## config.mk

```make
export PLATFORM = asap7
export DESIGN_NAME = pcie_bar_csr_flat
export DESIGN_NICKNAME = d
export VERILOG_FILES = /design/src/rtl/pcie_bar_csr_if.sv /design/src/rtl/pcie_bar_csr.sv /design/src/flat_wrapper.sv
export SDC_FILE = /design/constraint.sdc
export NUM_CORES = 1
export LEC_CHECK = 0
export BUFFER_PORTS_ARGS = -buffer_cell BUFx2_ASAP7_75t_R
export CAP_MARGIN = 20
export CORE_MARGIN = 3
export CORE_UTILIZATION = 60
export CORNER = WC
export CTS_BUF_LIST = BUFx4_ASAP7_75t_R
export CTS_CLUSTER_DIAMETER = 40
export DETAILED_ROUTE_END_ITERATION = 10
export PLACE_DENSITY = 0.81
export SYNTH_ARGS = -nofsm -noshare
export SYNTH_HDL_FRONTEND = slang
export SYNTH_SLANG_ARGS = --single-unit
```

## constraint.sdc

```tcl
# times in ps, capacitances in fF
create_clock -name clk_clk -period 680 [get_ports clk_clk]
set_input_delay 102 -clock clk_clk [delete_from_list [all_inputs] [get_ports clk_clk]]
set_output_delay 102 -clock clk_clk [all_outputs]
set_load 2 [all_outputs]
```

## src/rtl/pcie_bar_csr_if.sv

```systemverilog
// Avalon-MM slave bus bundle for the BAR0 CSR block.
// The master modport is the HIP Rx master side. The slave modport is the register block side.
interface pcie_bar_csr_if #(
    parameter int ADDR_W = 4
) ();
    logic [ADDR_W-1:0] address;
    logic              read;
    logic              write;
    logic [31:0]       writedata;
    logic [3:0]        byteenable;
    logic [31:0]       readdata;
    logic              readdatavalid;
    logic              waitrequest;

    modport master (
        output address, read, write, writedata, byteenable,
        input  readdata, readdatavalid, waitrequest
    );

    modport slave (
        input  address, read, write, writedata, byteenable,
        output readdata, readdatavalid, waitrequest
    );
endinterface

```

## src/rtl/pcie_bar_csr.sv

```systemverilog
// BAR0 register block behind the Cyclone V PCIe HIP Rx master.
// It holds ID, scratch, control/status, a doorbell, an interval timer and access counters.
// It drives a level interrupt toward RxmIrq[0].
module pcie_bar_csr #(
    parameter int          ADDR_W   = 4,
    parameter logic [31:0] ID_VALUE = 32'h5043_4956
) (
    input  logic                   clk_clk,
    input  logic                   reset_reset_n,
    pcie_bar_csr_if.slave          avs,
    output logic                   irq_out
);
    localparam logic [ADDR_W-1:0] A_ID      = ADDR_W'(0);
    localparam logic [ADDR_W-1:0] A_SCRATCH = ADDR_W'(1);
    localparam logic [ADDR_W-1:0] A_CTRL    = ADDR_W'(2);
    localparam logic [ADDR_W-1:0] A_STATUS  = ADDR_W'(3);
    localparam logic [ADDR_W-1:0] A_DOORBEL = ADDR_W'(4);
    localparam logic [ADDR_W-1:0] A_DB_DATA = ADDR_W'(5);
    localparam logic [ADDR_W-1:0] A_TLOAD   = ADDR_W'(6);
    localparam logic [ADDR_W-1:0] A_TCOUNT  = ADDR_W'(7);
    localparam logic [ADDR_W-1:0] A_ACCESS  = ADDR_W'(8);

    // Register state
    logic        wait_reg;
    logic [31:0] scratch_reg, scratch_next;
    logic [2:0]  ctrl_reg, ctrl_next;
    logic [1:0]  status_reg, status_next;
    logic [7:0]  db_data_reg, db_data_next;
    logic [31:0] load_reg, load_next;
    logic [31:0] count_reg, count_next;
    logic [15:0] rd_cnt_reg, wr_cnt_reg;
    logic        irq_reg, irq_next;

    // Read pipeline: the sample stage, a delay stage, then the output stage
    logic        s1_valid_reg, s2_valid_reg, rvalid_reg;
    logic [31:0] s1_data_reg, s2_data_reg, rdata_reg;

    // Decoded strobes
    logic        rd_acc, wr_acc;
    logic        wr_scratch, wr_ctrl, wr_status, wr_db, wr_load;
    logic [31:0] be_mask;
    logic [31:0] rd_mux;
    logic        timer_en, timer_zero;
    logic [1:0]  status_set, status_clr;

    assign rd_acc     = avs.read  & ~wait_reg;
    assign wr_acc     = avs.write & ~wait_reg;
    assign wr_scratch = wr_acc && (avs.address == A_SCRATCH);
    assign wr_ctrl    = wr_acc && (avs.address == A_CTRL);
    assign wr_status  = wr_acc && (avs.address == A_STATUS);
    assign wr_db      = wr_acc && (avs.address == A_DOORBEL);
    assign wr_load    = wr_acc && (avs.address == A_TLOAD);

    assign timer_en   = ctrl_reg[0];
    assign timer_zero = (count_reg == 32'd0);

    // Expand byte enables into a bit mask for the byte-enabled RW registers
    genvar gi;
    generate
        for (gi = 0; gi < 4; gi++) begin : g_be
            assign be_mask[8*gi +: 8] = {8{avs.byteenable[gi]}};
        end
    endgenerate

    // Next-state logic for all software- and hardware-updated registers
    always_comb begin
        scratch_next = scratch_reg;
        ctrl_next    = ctrl_reg;
        db_data_next = db_data_reg;
        load_next    = load_reg;
        count_next   = count_reg;
        status_set   = 2'b00;
        status_clr   = 2'b00;

        if (wr_scratch)
            scratch_next = (scratch_reg & ~be_mask) | (avs.writedata & be_mask);
        // Only bits [2:0] exist, so only byte lane 0 can change CTRL
        if (wr_ctrl && avs.byteenable[0])
            ctrl_next = avs.writedata[2:0];
        if (wr_db && avs.byteenable[0]) begin
            db_data_next  = avs.writedata[7:0];
            status_set[0] = 1'b1;
        end
        if (wr_status && avs.byteenable[0])
            status_clr = avs.writedata[1:0];

        // The timer counts down and reloads on zero. A software load overrides both.
        if (timer_en) begin
            if (timer_zero) begin
                count_next    = load_reg;
                status_set[1] = 1'b1;
            end else begin
                count_next = count_reg - 32'd1;
            end
        end
        if (wr_load) begin
            load_next  = (load_reg & ~be_mask) | (avs.writedata & be_mask);
            count_next = load_next;
        end

        // A hardware set beats a software clear in the same cycle
        status_next = (status_reg & ~status_clr) | status_set;
        irq_next    = ctrl_reg[1] & (status_reg[0] | (status_reg[1] & ctrl_reg[2]));
    end

    // Read data mux, sampled at the accepting edge so that a read sees the pre-write value
    always_comb begin
        rd_mux = 32'd0;
        case (avs.address)
            A_ID:      rd_mux = ID_VALUE;
            A_SCRATCH: rd_mux = scratch_reg;
            A_CTRL:    rd_mux = {29'd0, ctrl_reg};
            A_STATUS:  rd_mux = {30'd0, status_reg};
            A_DB_DATA: rd_mux = {24'd0, db_data_reg};
            A_TLOAD:   rd_mux = load_reg;
            A_TCOUNT:  rd_mux = count_reg;
            A_ACCESS:  rd_mux = {wr_cnt_reg, rd_cnt_reg};
            default:   rd_mux = 32'd0;
        endcase
    end

    // Register file, counters and interrupt register
    always_ff @(posedge clk_clk or negedge reset_reset_n) begin
        if (!reset_reset_n) begin
            wait_reg    <= 1'b1;
            scratch_reg <= 32'd0;
            ctrl_reg    <= 3'd0;
            status_reg  <= 2'd0;
            db_data_reg <= 8'd0;
            load_reg    <= 32'd0;
            count_reg   <= 32'd0;
            rd_cnt_reg  <= 16'd0;
            wr_cnt_reg  <= 16'd0;
            irq_reg     <= 1'b0;
        end else begin
            wait_reg    <= 1'b0;
            scratch_reg <= scratch_next;
            ctrl_reg    <= ctrl_next;
            status_reg  <= status_next;
            db_data_reg <= db_data_next;
            load_reg    <= load_next;
            count_reg   <= count_next;
            rd_cnt_reg  <= rd_cnt_reg + {15'd0, rd_acc};
            wr_cnt_reg  <= wr_cnt_reg + {15'd0, wr_acc};
            irq_reg     <= irq_next;
        end
    end

    // Read response pipeline. Reset drops any read that is still in flight.
    always_ff @(posedge clk_clk or negedge reset_reset_n) begin
        if (!reset_reset_n) begin
            s1_valid_reg <= 1'b0;
            s1_data_reg  <= 32'd0;
            s2_valid_reg <= 1'b0;
            s2_data_reg  <= 32'd0;
            rvalid_reg   <= 1'b0;
            rdata_reg    <= 32'd0;
        end else begin
            s1_valid_reg <= rd_acc;
            s1_data_reg  <= rd_acc ? rd_mux : 32'd0;
            s2_valid_reg <= s1_valid_reg;
            s2_data_reg  <= s1_data_reg;
            rvalid_reg   <= s2_valid_reg;
            rdata_reg    <= s2_valid_reg ? s2_data_reg : 32'd0;
        end
    end

    assign avs.readdata      = rdata_reg;
    assign avs.readdatavalid = rvalid_reg;
    assign avs.waitrequest   = wait_reg;
    assign irq_out           = irq_reg;
endmodule

```

## src/flat_wrapper.sv

```systemverilog
// flat-port wrapper written by rule: the top's interface ports become plain ports
module pcie_bar_csr_flat 
#(
    parameter int          ADDR_W   = 4,
    parameter logic [31:0] ID_VALUE = 32'h5043_4956
)
  (clk_clk, reset_reset_n, irq_out, avs_address, avs_read, avs_write, avs_writedata, avs_byteenable, avs_readdata, avs_readdatavalid, avs_waitrequest);
  pcie_bar_csr_if #(.ADDR_W(ADDR_W)) avs_i ();
  input  logic clk_clk;
  input  logic reset_reset_n;
  output logic irq_out;
  input wire logic [$bits(avs_i.address)-1:0] avs_address;
  input wire logic [$bits(avs_i.read)-1:0] avs_read;
  input wire logic [$bits(avs_i.write)-1:0] avs_write;
  input wire logic [$bits(avs_i.writedata)-1:0] avs_writedata;
  input wire logic [$bits(avs_i.byteenable)-1:0] avs_byteenable;
  output wire logic [$bits(avs_i.readdata)-1:0] avs_readdata;
  output wire logic [$bits(avs_i.readdatavalid)-1:0] avs_readdatavalid;
  output wire logic [$bits(avs_i.waitrequest)-1:0] avs_waitrequest;
  assign avs_i.address = avs_address;
  assign avs_i.read = avs_read;
  assign avs_i.write = avs_write;
  assign avs_i.writedata = avs_writedata;
  assign avs_i.byteenable = avs_byteenable;
  assign avs_readdata = avs_i.readdata;
  assign avs_readdatavalid = avs_i.readdatavalid;
  assign avs_waitrequest = avs_i.waitrequest;
  pcie_bar_csr #(.ADDR_W(ADDR_W), .ID_VALUE(ID_VALUE)) u_core (.clk_clk(clk_clk), .reset_reset_n(reset_reset_n), .avs(avs_i), .irq_out(irq_out));
endmodule
```

* Word level (Yosys, flattened, before mapping)
Cells that the tools add are included. W data, S select, Z words.
Word-level totals: logic and storage cells 63, bits of input ports 44, flip-flop bits (word level) 242
Operators by class: multiplexer cells 10, $add $sub $neg 3, equal/unequal tests 8, bitwise logic cells 15, reductions and logical operators 11
Operator list (number):
- $pmux W32 S8 | 1
- $mux W32 | 5
- $and A32 B32 Y32 | 3
- $or A32 B32 Y32 | 2
- $add A16 B1 Y16 | 2
- $logic_not A32 Y1 | 1
- $not A32 Y32 | 1
- $sub A32 B1 Y32 const B | 1
- $eq A4 B3 Y1 const B | 4
- $eq A4 B2 Y1 const B | 2
- $logic_and A1 B1 Y1 | 8
- $and A1 B1 Y1 | 4
- $eq A4 B1 Y1 const B | 1
- $eq A4 B4 Y1 const B | 1
- $logic_not A4 Y1 | 1
- $mux W1 | 3
- $and A2 B2 Y2 | 1
- $mux W2 | 1
- $not A2 Y2 | 1
- $or A2 B2 Y2 | 1
- $reduce_bool A2 Y1 | 1
- $not A1 Y1 | 1
- $or A1 B1 Y1 | 1

* Depth between registers and ports, before layout
Gate-level depths: netlist of the first run.
depth in word-level cells 8, gate-level depth with buffers 9

* Worst setup path before layout of the first run
No wires, ideal clock.
path kind register to register, from register u_core.wr_cnt_reg[0], to register u_core.wr_cnt_reg[15], setup slack 114.7 ps, buffers on the path 0, period minus slack after synthesis 565.3 ps, cell stages (with the launch flop) 7, data arrival time 531.0 ps, cells stage by stage DFFASRHQNx1 > OR4x1 > OR3x1 > OR4x1 > OR4x1 > OR5x1 > XOR2x2
Between the ends: cells in the longest elaborated chain, start to end 1
RTL lines:
- start: declaration | RTL line pcie_bar_csr.sv:31 | logic [15:0] rd_cnt_reg, wr_cnt_reg;
- start signal: assignment | RTL line pcie_bar_csr.sv:144 | wr_cnt_reg <= wr_cnt_reg + {15'd0, wr_acc};
- $add A16 B1 Y16 | RTL line pcie_bar_csr.sv:144
No other way between the ends. A chain may end at the register's enable or synchronous reset.

* Final worst setup path of the first run
Same ends and word-level chain as after synthesis.

==> results of run 1 <==
==> Yosys cell counts (2+ instances only) <==
cell type	n
NAND2x1	91
OAI22x1	33
XNOR2x2	12
AO21x1	62
INVx1	95
AND2x2	24
OAI21x1	12
AO221x1	8
AND3x1	27
NOR2x1	85
AOI21x1	25
AND4x1	16
OA22x2	18
NAND3x1	5
XOR2x2	27
OR2x2	9
BUFx2	65
OA21x2	93
DFFASRHQNx1	242
OR4x1	13
OA211x2	26
OA222x2	14
OR3x1	19
AOI22x1	7
AND5x1	13
AO32x1	3
OR5x1	4
AOI221x1	2
==> worst max path at each step <==
| stage | endpoint | cells past startpoint | slack [ps] |
|---|---|---|---|
| after global placement | u_core.wr_cnt_reg[15] | 6 | 100 |
| after detailed placement | u_core.wr_cnt_reg[15] | 6 | 90 |
| after floorplan | u_core.wr_cnt_reg[15] | 6 | 115 |
| after global routing | u_core.wr_cnt_reg[15] | 6 | 75 |
| after CTS | u_core.wr_cnt_reg[15] | 6 | 83 |
| final | u_core.wr_cnt_reg[15] | 6 | 81 |
==> critical path, cell delays in order, from the launching register on <==
cell and delay, ps:
DFFASRHQNx1 119, OR4x1 78, OR3x1 72, OR4x1 73, OR4x1 87, OR5x1 83
XOR2x2 53
==> routing by layer <==
metal | GRT usage | vias to the layer above | routed length [um]
M1 | - | 4094 | -
M4 | 0.02871 | 123 | 548
M7 | 0 | - | 0
M5 | 0.02063 | 0 | 135
M3 | 0.1567 | 949 | 1710
M2 | 0.1869 | 6369 | 1179
M6 | 0 | 0 | 0
==> logic make-up (layout without fill, tap and decap cells) <==
family / count (synthesis) / in the layout / synth area share
other cells: 2 / 243 / 0.0005142
buf+inv: 160 / 294 / 0.05228
compound gates: 303 / 303 / 0.2063
simple gates: 306 / 306 / 0.1649
flops: 242 / 242 / 0.5393
xor+xnor: 39 / 39 / 0.03677
==> layout make-up <==
class / instances / area (um^2) / share of cell area
sequential: 242 / 91.74 / 0.4679
multi-input combinational: 648 / 69.40 / 0.3540
tie: 243 / 10.63 / 0.05422
timing repair buffer: 134 / 10.22 / 0.05213
clock buffer: 57 / 5.817 / 0.02967
inverter: 95 / 4.155 / 0.02120
tap: 122 / 3.558 / 0.01815
clock inverter: 8 / 0.5249 / 0.002677
==> power breakdown <==
group | internal [mW] | switching, mW | total (mW)
clock | 0.119 | 0.114 | 0.234
combinational | 0.119 | 0.0851 | 0.205
sequential | 0.351 | 0.0858 | 0.437
==> per-stage QoR <==
step / util / worst slack [ps] / hold WS (ps) / instance area (um^2)
2_1_floorplan: - / 114.7 / 59.16 / 180.7
3_3_place_gp: 0.6771 / 100.5 / 67.26 / 187.3
3_5_place_dp: 0.6771 / 89.83 / 67.64 / 187.3
4_1_cts: 0.7067 / 83.27 / 0.04416 / 195.5
5_1_grt: 0.7088 / 75.47 / 4.887 / 196.0
6_report: 0.7088 / 81.06 / 13.33 / 196.0
==> flow_summary.ini, run 1 <==
[clock_network]
clk_pin_slew_worst_paths_ps = 26
cts_resized = 0
holdBufCountCts = 25
cts_buffers = 43
h-tree-depth = 2
cts_tree = built
cts_setup_buffers = 0
clockBufferDepth = 3
cts.sinks = 242
clock_latency_ps = 141
cts-root-buf = BUFx4

[setup_path]
critical_path.max_fanout = 6
reg2reg_depth = 6
r2r_end = u_core.wr_cnt_reg[15]
r2r-start = u_core.wr_cnt_reg[0]
path_class = register to register
worstSetupStartpoint = u_core.wr_cnt_reg[0]
cp-end-kind = register
start_kind = register
cp.arrival_ps = 706
required_ps = 787
rrSetupSlack_ps = 81

[run]
max_cap_viol_count = 0

[die]
start_util = 0.6150
die_x_um = 22.84
core_area_um2 = 276.6
dieArea_um2 = 521.6
num_rows = 61
fp.dieH_um = 22.84
pin_count = 79

[min_path]
worstHoldStart = avs_writedata[1]
hp-class = primary input to register
hold_end = u_core.load_reg[1]
whs_path_depth = 2

[timing]
setup_tns_ps = 0
fmax_mhz = 1670
hold_viol = 0
slew_headroom = 0.1817
setup_violations = 0
period_share = 0.8808
grt_setup_unrepaired = false
tightest_slew_ps = 261.9
period_needed_ps = 598.9
slew_violations = 0
clock_skew_ps = 11.50

[detailed_routing]
antenna_left = 0
drt_first_pass_iters = 4
dr_total_vias = 11540
drtIter0Drc = 488
avgViaCountPerCell = 7.447
drc = 0
routed_wl_um = 3573
wl_per_cell_um = 2.307

[synth]
ys_async_sr_fraction = 1.000
synth_top_area_share = 0.5393
yosysWarningCount = 1
yosys_most_used_dff = DFFASRHQNx1
ys_ff_latch = 242
syn_area_um2 = 170.1
syn_inst = 1052
synthDistinctLibCells = 30
syn_area_per_cell_um2 = 0.1617
ys_seq_area_frac = 0.5393
synth_top_cell_by_area = DFFASRHQNx1
synthTopCellsByArea = DFFASRHQNx1 (54%), OA21x2 (5.6%), NAND2x1 (4.7%)

[status]
outcome = finished clean

[placed_design]
hpwl_um = 2523
dpl.cell_count = 1451
io_buffer_count = 78
gp_congestion = 0.6053

[grt]
grt_pass1_vias = 10290
grt.overflow.total = 0
grt_pass1_wl_um = 5552
grt_max_degree = 92
grt_util_all_layers = 0.08031

[final_layout]
nNetsFinal = 1451
final_cells = 1549
final_cell_mix = DFFASRHQNx1 (242), TIEHIx1 (242), BUFx2 (123)
n_antenna_cell = 0
fillers = 1400
drive_gt1_frac = 0.2957
area_growth_pct = 15.24

[pwr]
peakVddDrop_uv = 1866
p_total_uw = 875.4
power.density_mw_per_mm2 = 4465
p_leak_nw = 1808
Note: power is estimated with default switching activity, not from simulation.
==> run 2: changes to the inputs <==
--- a/config.mk
+++ b/config.mk
@@ -5,8 +5,10 @@
 export SDC_FILE = /design/constraint.sdc
 export NUM_CORES = 1
 export LEC_CHECK = 0
+export ABC_CLOCK_PERIOD_IN_PS = 680
 export BUFFER_PORTS_ARGS = -buffer_cell BUFx2_ASAP7_75t_R
 export CAP_MARGIN = 20
+export CORE_ASPECT_RATIO = 0.6
 export CORE_MARGIN = 3
 export CORE_UTILIZATION = 60
 export CORNER = WC
==> flow_summary.ini, run 2 (synthesized netlist as in run 1, its figures left out) <==
[placed_design]
hpwl_um = 2694
dpl_cell_area_um2 = 186.5
gp_congestion = 0.5942
io_buffer_count = 78

[final_layout]
fillers = 1369
n_antenna_cell = 0
drive_gt1_frac = 0.2972
area_growth_pct = 14.78
final_util = 0.7088
nNetsFinal = 1448
postLayoutCellArea_um2 = 195.3
final_cell_mix = DFFASRHQNx1 (242), TIEHIx1 (242), BUFx2 (125)

[setup_path]
max_stage_delay_ps = 121
worstPathCellList = OR4x1, OR3x1, OR4x1, OR4x1, OR5x1, XOR2x2
critical_path.max_fanout = 6
cp.arrival_ps = 707
critical_path.n_buffers_inverters = 0
critPathSlowestCell = DFFASRHQNx1
path_class = register to register
path_common_cell = OR4x1
start_kind = register
required_ps = 789
critPathTopFamily = simple AND/OR/NAND/NOR gates
cp-end-kind = register

[detailed_routing]
antenna_left = 0
wl_per_cell_um = 2.447
routed_wl_um = 3729
drtIter0Drc = 419
drc = 0
drt_first_pass_iters = 4
dr_total_vias = 11630
avgViaCountPerCell = 7.633

[grt]
grt_pass1_wl_um = 5624
grt_max_degree = 83
grt_pass1_vias = 9961
grt_util_all_layers = 0.08255
grt.overflow.total = 0

[die]
pin_count = 79
fp.dieH_um = 19.04
num_rows = 47
start_util = 0.6175
dieArea_um2 = 528.2
die_x_um = 27.74
core_area_um2 = 275.5

[timing]
grt_setup_unrepaired = false
fmax_mhz = 1671
hold_viol = 0
slew_violations = 0
tightest_slew_ps = 263.2
period_needed_ps = 598.4
holdWs_ps = 1.469
setup_tns_ps = 0
setup_violations = 0
clock_skew_ps = 10.58
slew_headroom = 0.1776
period_share = 0.8800

[clock_network]
cts_tree = built
clk_pin_slew_worst_paths_ps = 28
cts_buffers = 40
cts-root-buf = BUFx4
clockBufferDepth = 3
cts.sinks = 242
clock_latency_ps = 141
h-tree-depth = 2

[status]
outcome = finished clean

[pwr]
peakVddDrop_uv = 2186
p_leak_nw = 1804
power.density_mw_per_mm2 = 4508

[run]
max_cap_viol_count = 0

[min_path]
hp-class = primary input to asynchronous set/reset pin
-- run 2: cell types whose count changed in the layout (fill, tap and decap cells not counted) --
cell   delta
BUFx2     +2
INVx4     -1
INVx2     +6
BUFx3     -2
BUFx4     -2
-- run 2: worst reg2reg max path: stages (launching register included) --
cell and delay [ps]:
DFFASRHQNx1 121, OR4x1 76, OR3x1 72, OR4x1 74, OR4x1 89, OR5x1 83
XOR2x2 53
-- run 2: metal layers --
metal / routed length (um) / global-route usage / vias to the layer above
M1: - / - / 4094
M2: 1294 / 0.2081 / 6344
M3: 1572 / 0.1363 / 1080
M4: 713 / 0.04250 / 106
M5: 137 / 0.02270 / 6
M6: 10 / 0 / 2
M7: 1 / 0 / -
-- run 2: what timing repair did --
action                     CTS  global route
resized for setup            0             0
hold buffers                30             2
hold endpoints to repair   131             8
setup buffers                0             0
setup endpoints to repair    0             0
-- run 2: worst paths after layout --
path / from / end / slack (ps) / depth (start not counted)
setup / recovery: u_core.wr_cnt_reg[0] / u_core.wr_cnt_reg[15] / 82 / 6
hold / removal: reset_reset_n / u_core.avs.readdatavalid / 1 / 2
setup reg to reg: u_core.wr_cnt_reg[0] / u_core.wr_cnt_reg[15] / 82 / 6
hold reg to reg: u_core.s1_data_reg[3] / u_core.s2_data_reg[3] / 62 / 1
max in group asynchronous: reset_reset_n / u_core.scratch_reg[18] / 466 / 3
min in group clk_clk: avs_writedata[1] / u_core.load_reg[1] / 13 / 2
-- run 2: layout make-up --
type                            instances  area (um^2)  area share
Clock buffer                           55        5.613     0.02875
Clock inverter                         13       0.7873    0.004032
Inverter                               95        4.155     0.02128
Multi-Input combinational cell        648        69.40      0.3554
Sequential cell                       242        91.74      0.4698
Tap cell                               94        2.741     0.01404
Tie cell                              243        10.63     0.05444
Timing Repair Buffer                  134        10.19     0.05220
-- run 2: power breakdown --
part / internal (mW) / total [mW] / leakage [nW] / switching, mW
logic: 0.119 / 0.206 / 1120 / 0.0860
clock network: 0.116 / 0.236 / 101 / 0.119
registers: 0.350 / 0.439 / 579 / 0.0880
-- run 2: metrics by stage --
step / power [mW] / worst slack [ps] / std cells
finish: 0.8802 / 81.61 / 1524
global route: 0.9059 / 67.63 / 1524
CTS: 0.8762 / 83.30 / 1522
detailed placement: 0.6436 / 90.25 / 1424
global placement: 0.6382 / 100.6 / 1424
floorplan: 0.6039 / 114.7 / 1293
==> run 3: changes to the inputs <==
--- a/config.mk
+++ b/config.mk
@@ -8,14 +8,17 @@
 export ABC_CLOCK_PERIOD_IN_PS = 680
 export BUFFER_PORTS_ARGS = -buffer_cell BUFx2_ASAP7_75t_R
 export CAP_MARGIN = 20
+export CELL_PAD_IN_SITES_DETAIL_PLACEMENT = 1
+export CELL_PAD_IN_SITES_GLOBAL_PLACEMENT = 2
 export CORE_ASPECT_RATIO = 0.6
 export CORE_MARGIN = 3
-export CORE_UTILIZATION = 60
+export CORE_UTILIZATION = 45
 export CORNER = WC
 export CTS_BUF_LIST = BUFx4_ASAP7_75t_R
 export CTS_CLUSTER_DIAMETER = 40
 export DETAILED_ROUTE_END_ITERATION = 10
-export PLACE_DENSITY = 0.81
+export GPL_TIMING_DRIVEN = 0
+export PLACE_DENSITY_LB_ADDON = 0.1
 export SYNTH_ARGS = -nofsm -noshare
 export SYNTH_HDL_FRONTEND = slang
 export SYNTH_SLANG_ARGS = --single-unit
==> flow_summary.ini, run 3 (synthesized netlist as in run 1, its figures left out) <==
[timing]
hold_viol = 0
clock_skew_ps = 13.00
tightest_slew_ps = 219.8
fmax_mhz = 1561
period_share = 0.9418
setup_tns_ps = 0
holdWs_ps = 10.47
slew_violations = 0
setup_violations = 0
slew_headroom = 0.3131
period_needed_ps = 640.4
grt_setup_unrepaired = false

[status]
outcome = finished clean

[detailed_routing]
wl_per_cell_um = 2.893
dr_total_vias = 12290
m3_length_um = 1856
avgViaCountPerCell = 7.796
wl_m2_um = 1848
antenna_left = 0
drt_first_pass_iters = 4
wl_m4_um = 704
routed_wl_um = 4559
drtIter0Drc = 321
drc = 0

[clock_network]
holdBufCountCts = 34
cts.sinks = 242
cts_tree = built
clockBufferDepth = 3
cts_buffers = 41
clock_latency_ps = 145
clk_pin_slew_worst_paths_ps = 29
h-tree-depth = 2
cts_resized = 0
cts_setup_buffers = 0
cts-root-buf = BUFx4

[final_layout]
regArea_um2 = 91.74
multi_input_area_um2 = 69.40
nNetsFinal = 1490
final_cell_mix = DFFASRHQNx1 (242), TIEHIx1 (242), BUFx2 (171)
fillers = 2468
drive_gt1_frac = 0.3154
final_util = 0.5456
final_cells = 1576
n_antenna_cell = 0
area_growth_pct = 17.16

[setup_path]
critical_path.max_fanout = 6
cp-end-kind = register
required_ps = 790
start_kind = register
cp.arrival_ps = 750
path_class = register to register

[grt]
grt_pass1_wl_um = 6624
grt_pass1_vias = 10770
grt_util_all_layers = 0.08183
grt_max_degree = 66
grt.overflow.total = 0

[die]
num_rows = 54
die_x_um = 31.10
core_area_um2 = 365.3
start_util = 0.4657
dieArea_um2 = 655.0
fp.dieH_um = 21.06
pin_count = 79

[pwr]
power.density_mw_per_mm2 = 4466
p_leak_nw = 1878
peakVddDrop_uv = 1103

[run]
max_cap_viol_count = 0

[placed_design]
gp_congestion = 0.5808
io_buffer_count = 72
dpl.cell_count = 1476
hpwl_um = 3333

[min_path]
hp-class = primary input to asynchronous set/reset pin
[run 3: cell count changes in the layout (fill, tap and decap cells not counted), sizes merged]
cell / delta
BUF: +42
INV: -4
[run 3: area by class of cell]
class	count	share of cell area
Buffer	65	0.02377
Clock buffer	56	0.02868
Clock inverter	9	0.002853
Inverter	95	0.02085
Multi-Input combinational cell	648	0.3482
Sequential cell	242	0.4603
Tap cell	108	0.01580
Tie cell	243	0.05333
Timing Repair Buffer	110	0.04623
[run 3: per-stage QoR]
stage | area [um^2] | setup WS, ps | power [mW]
after CTS | 199.2 | 40.38 | 0.8895
final | 199.3 | 39.55 | 0.8901
after floorplan | 180.7 | 114.7 | 0.6039
after global routing | 199.3 | 26.47 | 0.9206
after detailed placement | 190.5 | 48.93 | 0.6549
after global placement | 189.1 | -373.4 | 0.6508
[run 3: worst paths after layout]
check	from	endpoint	slack, ps	cells past startpoint
max	u_core.avs.waitrequest	u_core.wr_cnt_reg[15]	40	6
min	reset_reset_n	u_core.wr_cnt_reg[9]	10	3
max reg2reg	u_core.avs.waitrequest	u_core.wr_cnt_reg[15]	40	6
min reg2reg	u_core.s1_data_reg[12]	u_core.s2_data_reg[12]	63	1
max in group asynchronous	reset_reset_n	u_core.count_reg[11]	515	4
min in group clk_clk	avs_writedata[24]	u_core.scratch_reg[24]	20	3
[run 3: per-layer routing]
layer / global-route usage / vias up / share of wire
M1: - / 4174 / -
M2: 0.2070 / 7079 / 0.41
M3: 0.1377 / 917 / 0.41
M4: 0.04132 / 112 / 0.15
M5: 0.01802 / 4 / 0.033
M6: 0 / 0 / 0
M7: 0 / - / 0
[run 3: where the power goes]
| part | internal, mW | switching (mW) | total [mW] |
|---|---|---|---|
| Clock | 0.117 | 0.118 | 0.236 |
| Sequential | 0.350 | 0.0794 | 0.430 |
| Combinational | 0.124 | 0.0986 | 0.224 |
| Total | 0.592 | 0.296 | 0.890 |
[run 3: worst max-delay path: stages, from the launching register on]
cell	delay [ps]
DFFASRHQNx1	123
NAND2x1	73
OR3x1	90
OR4x1	77
OR4x1	93
OR5x1	88
XOR2x2	55
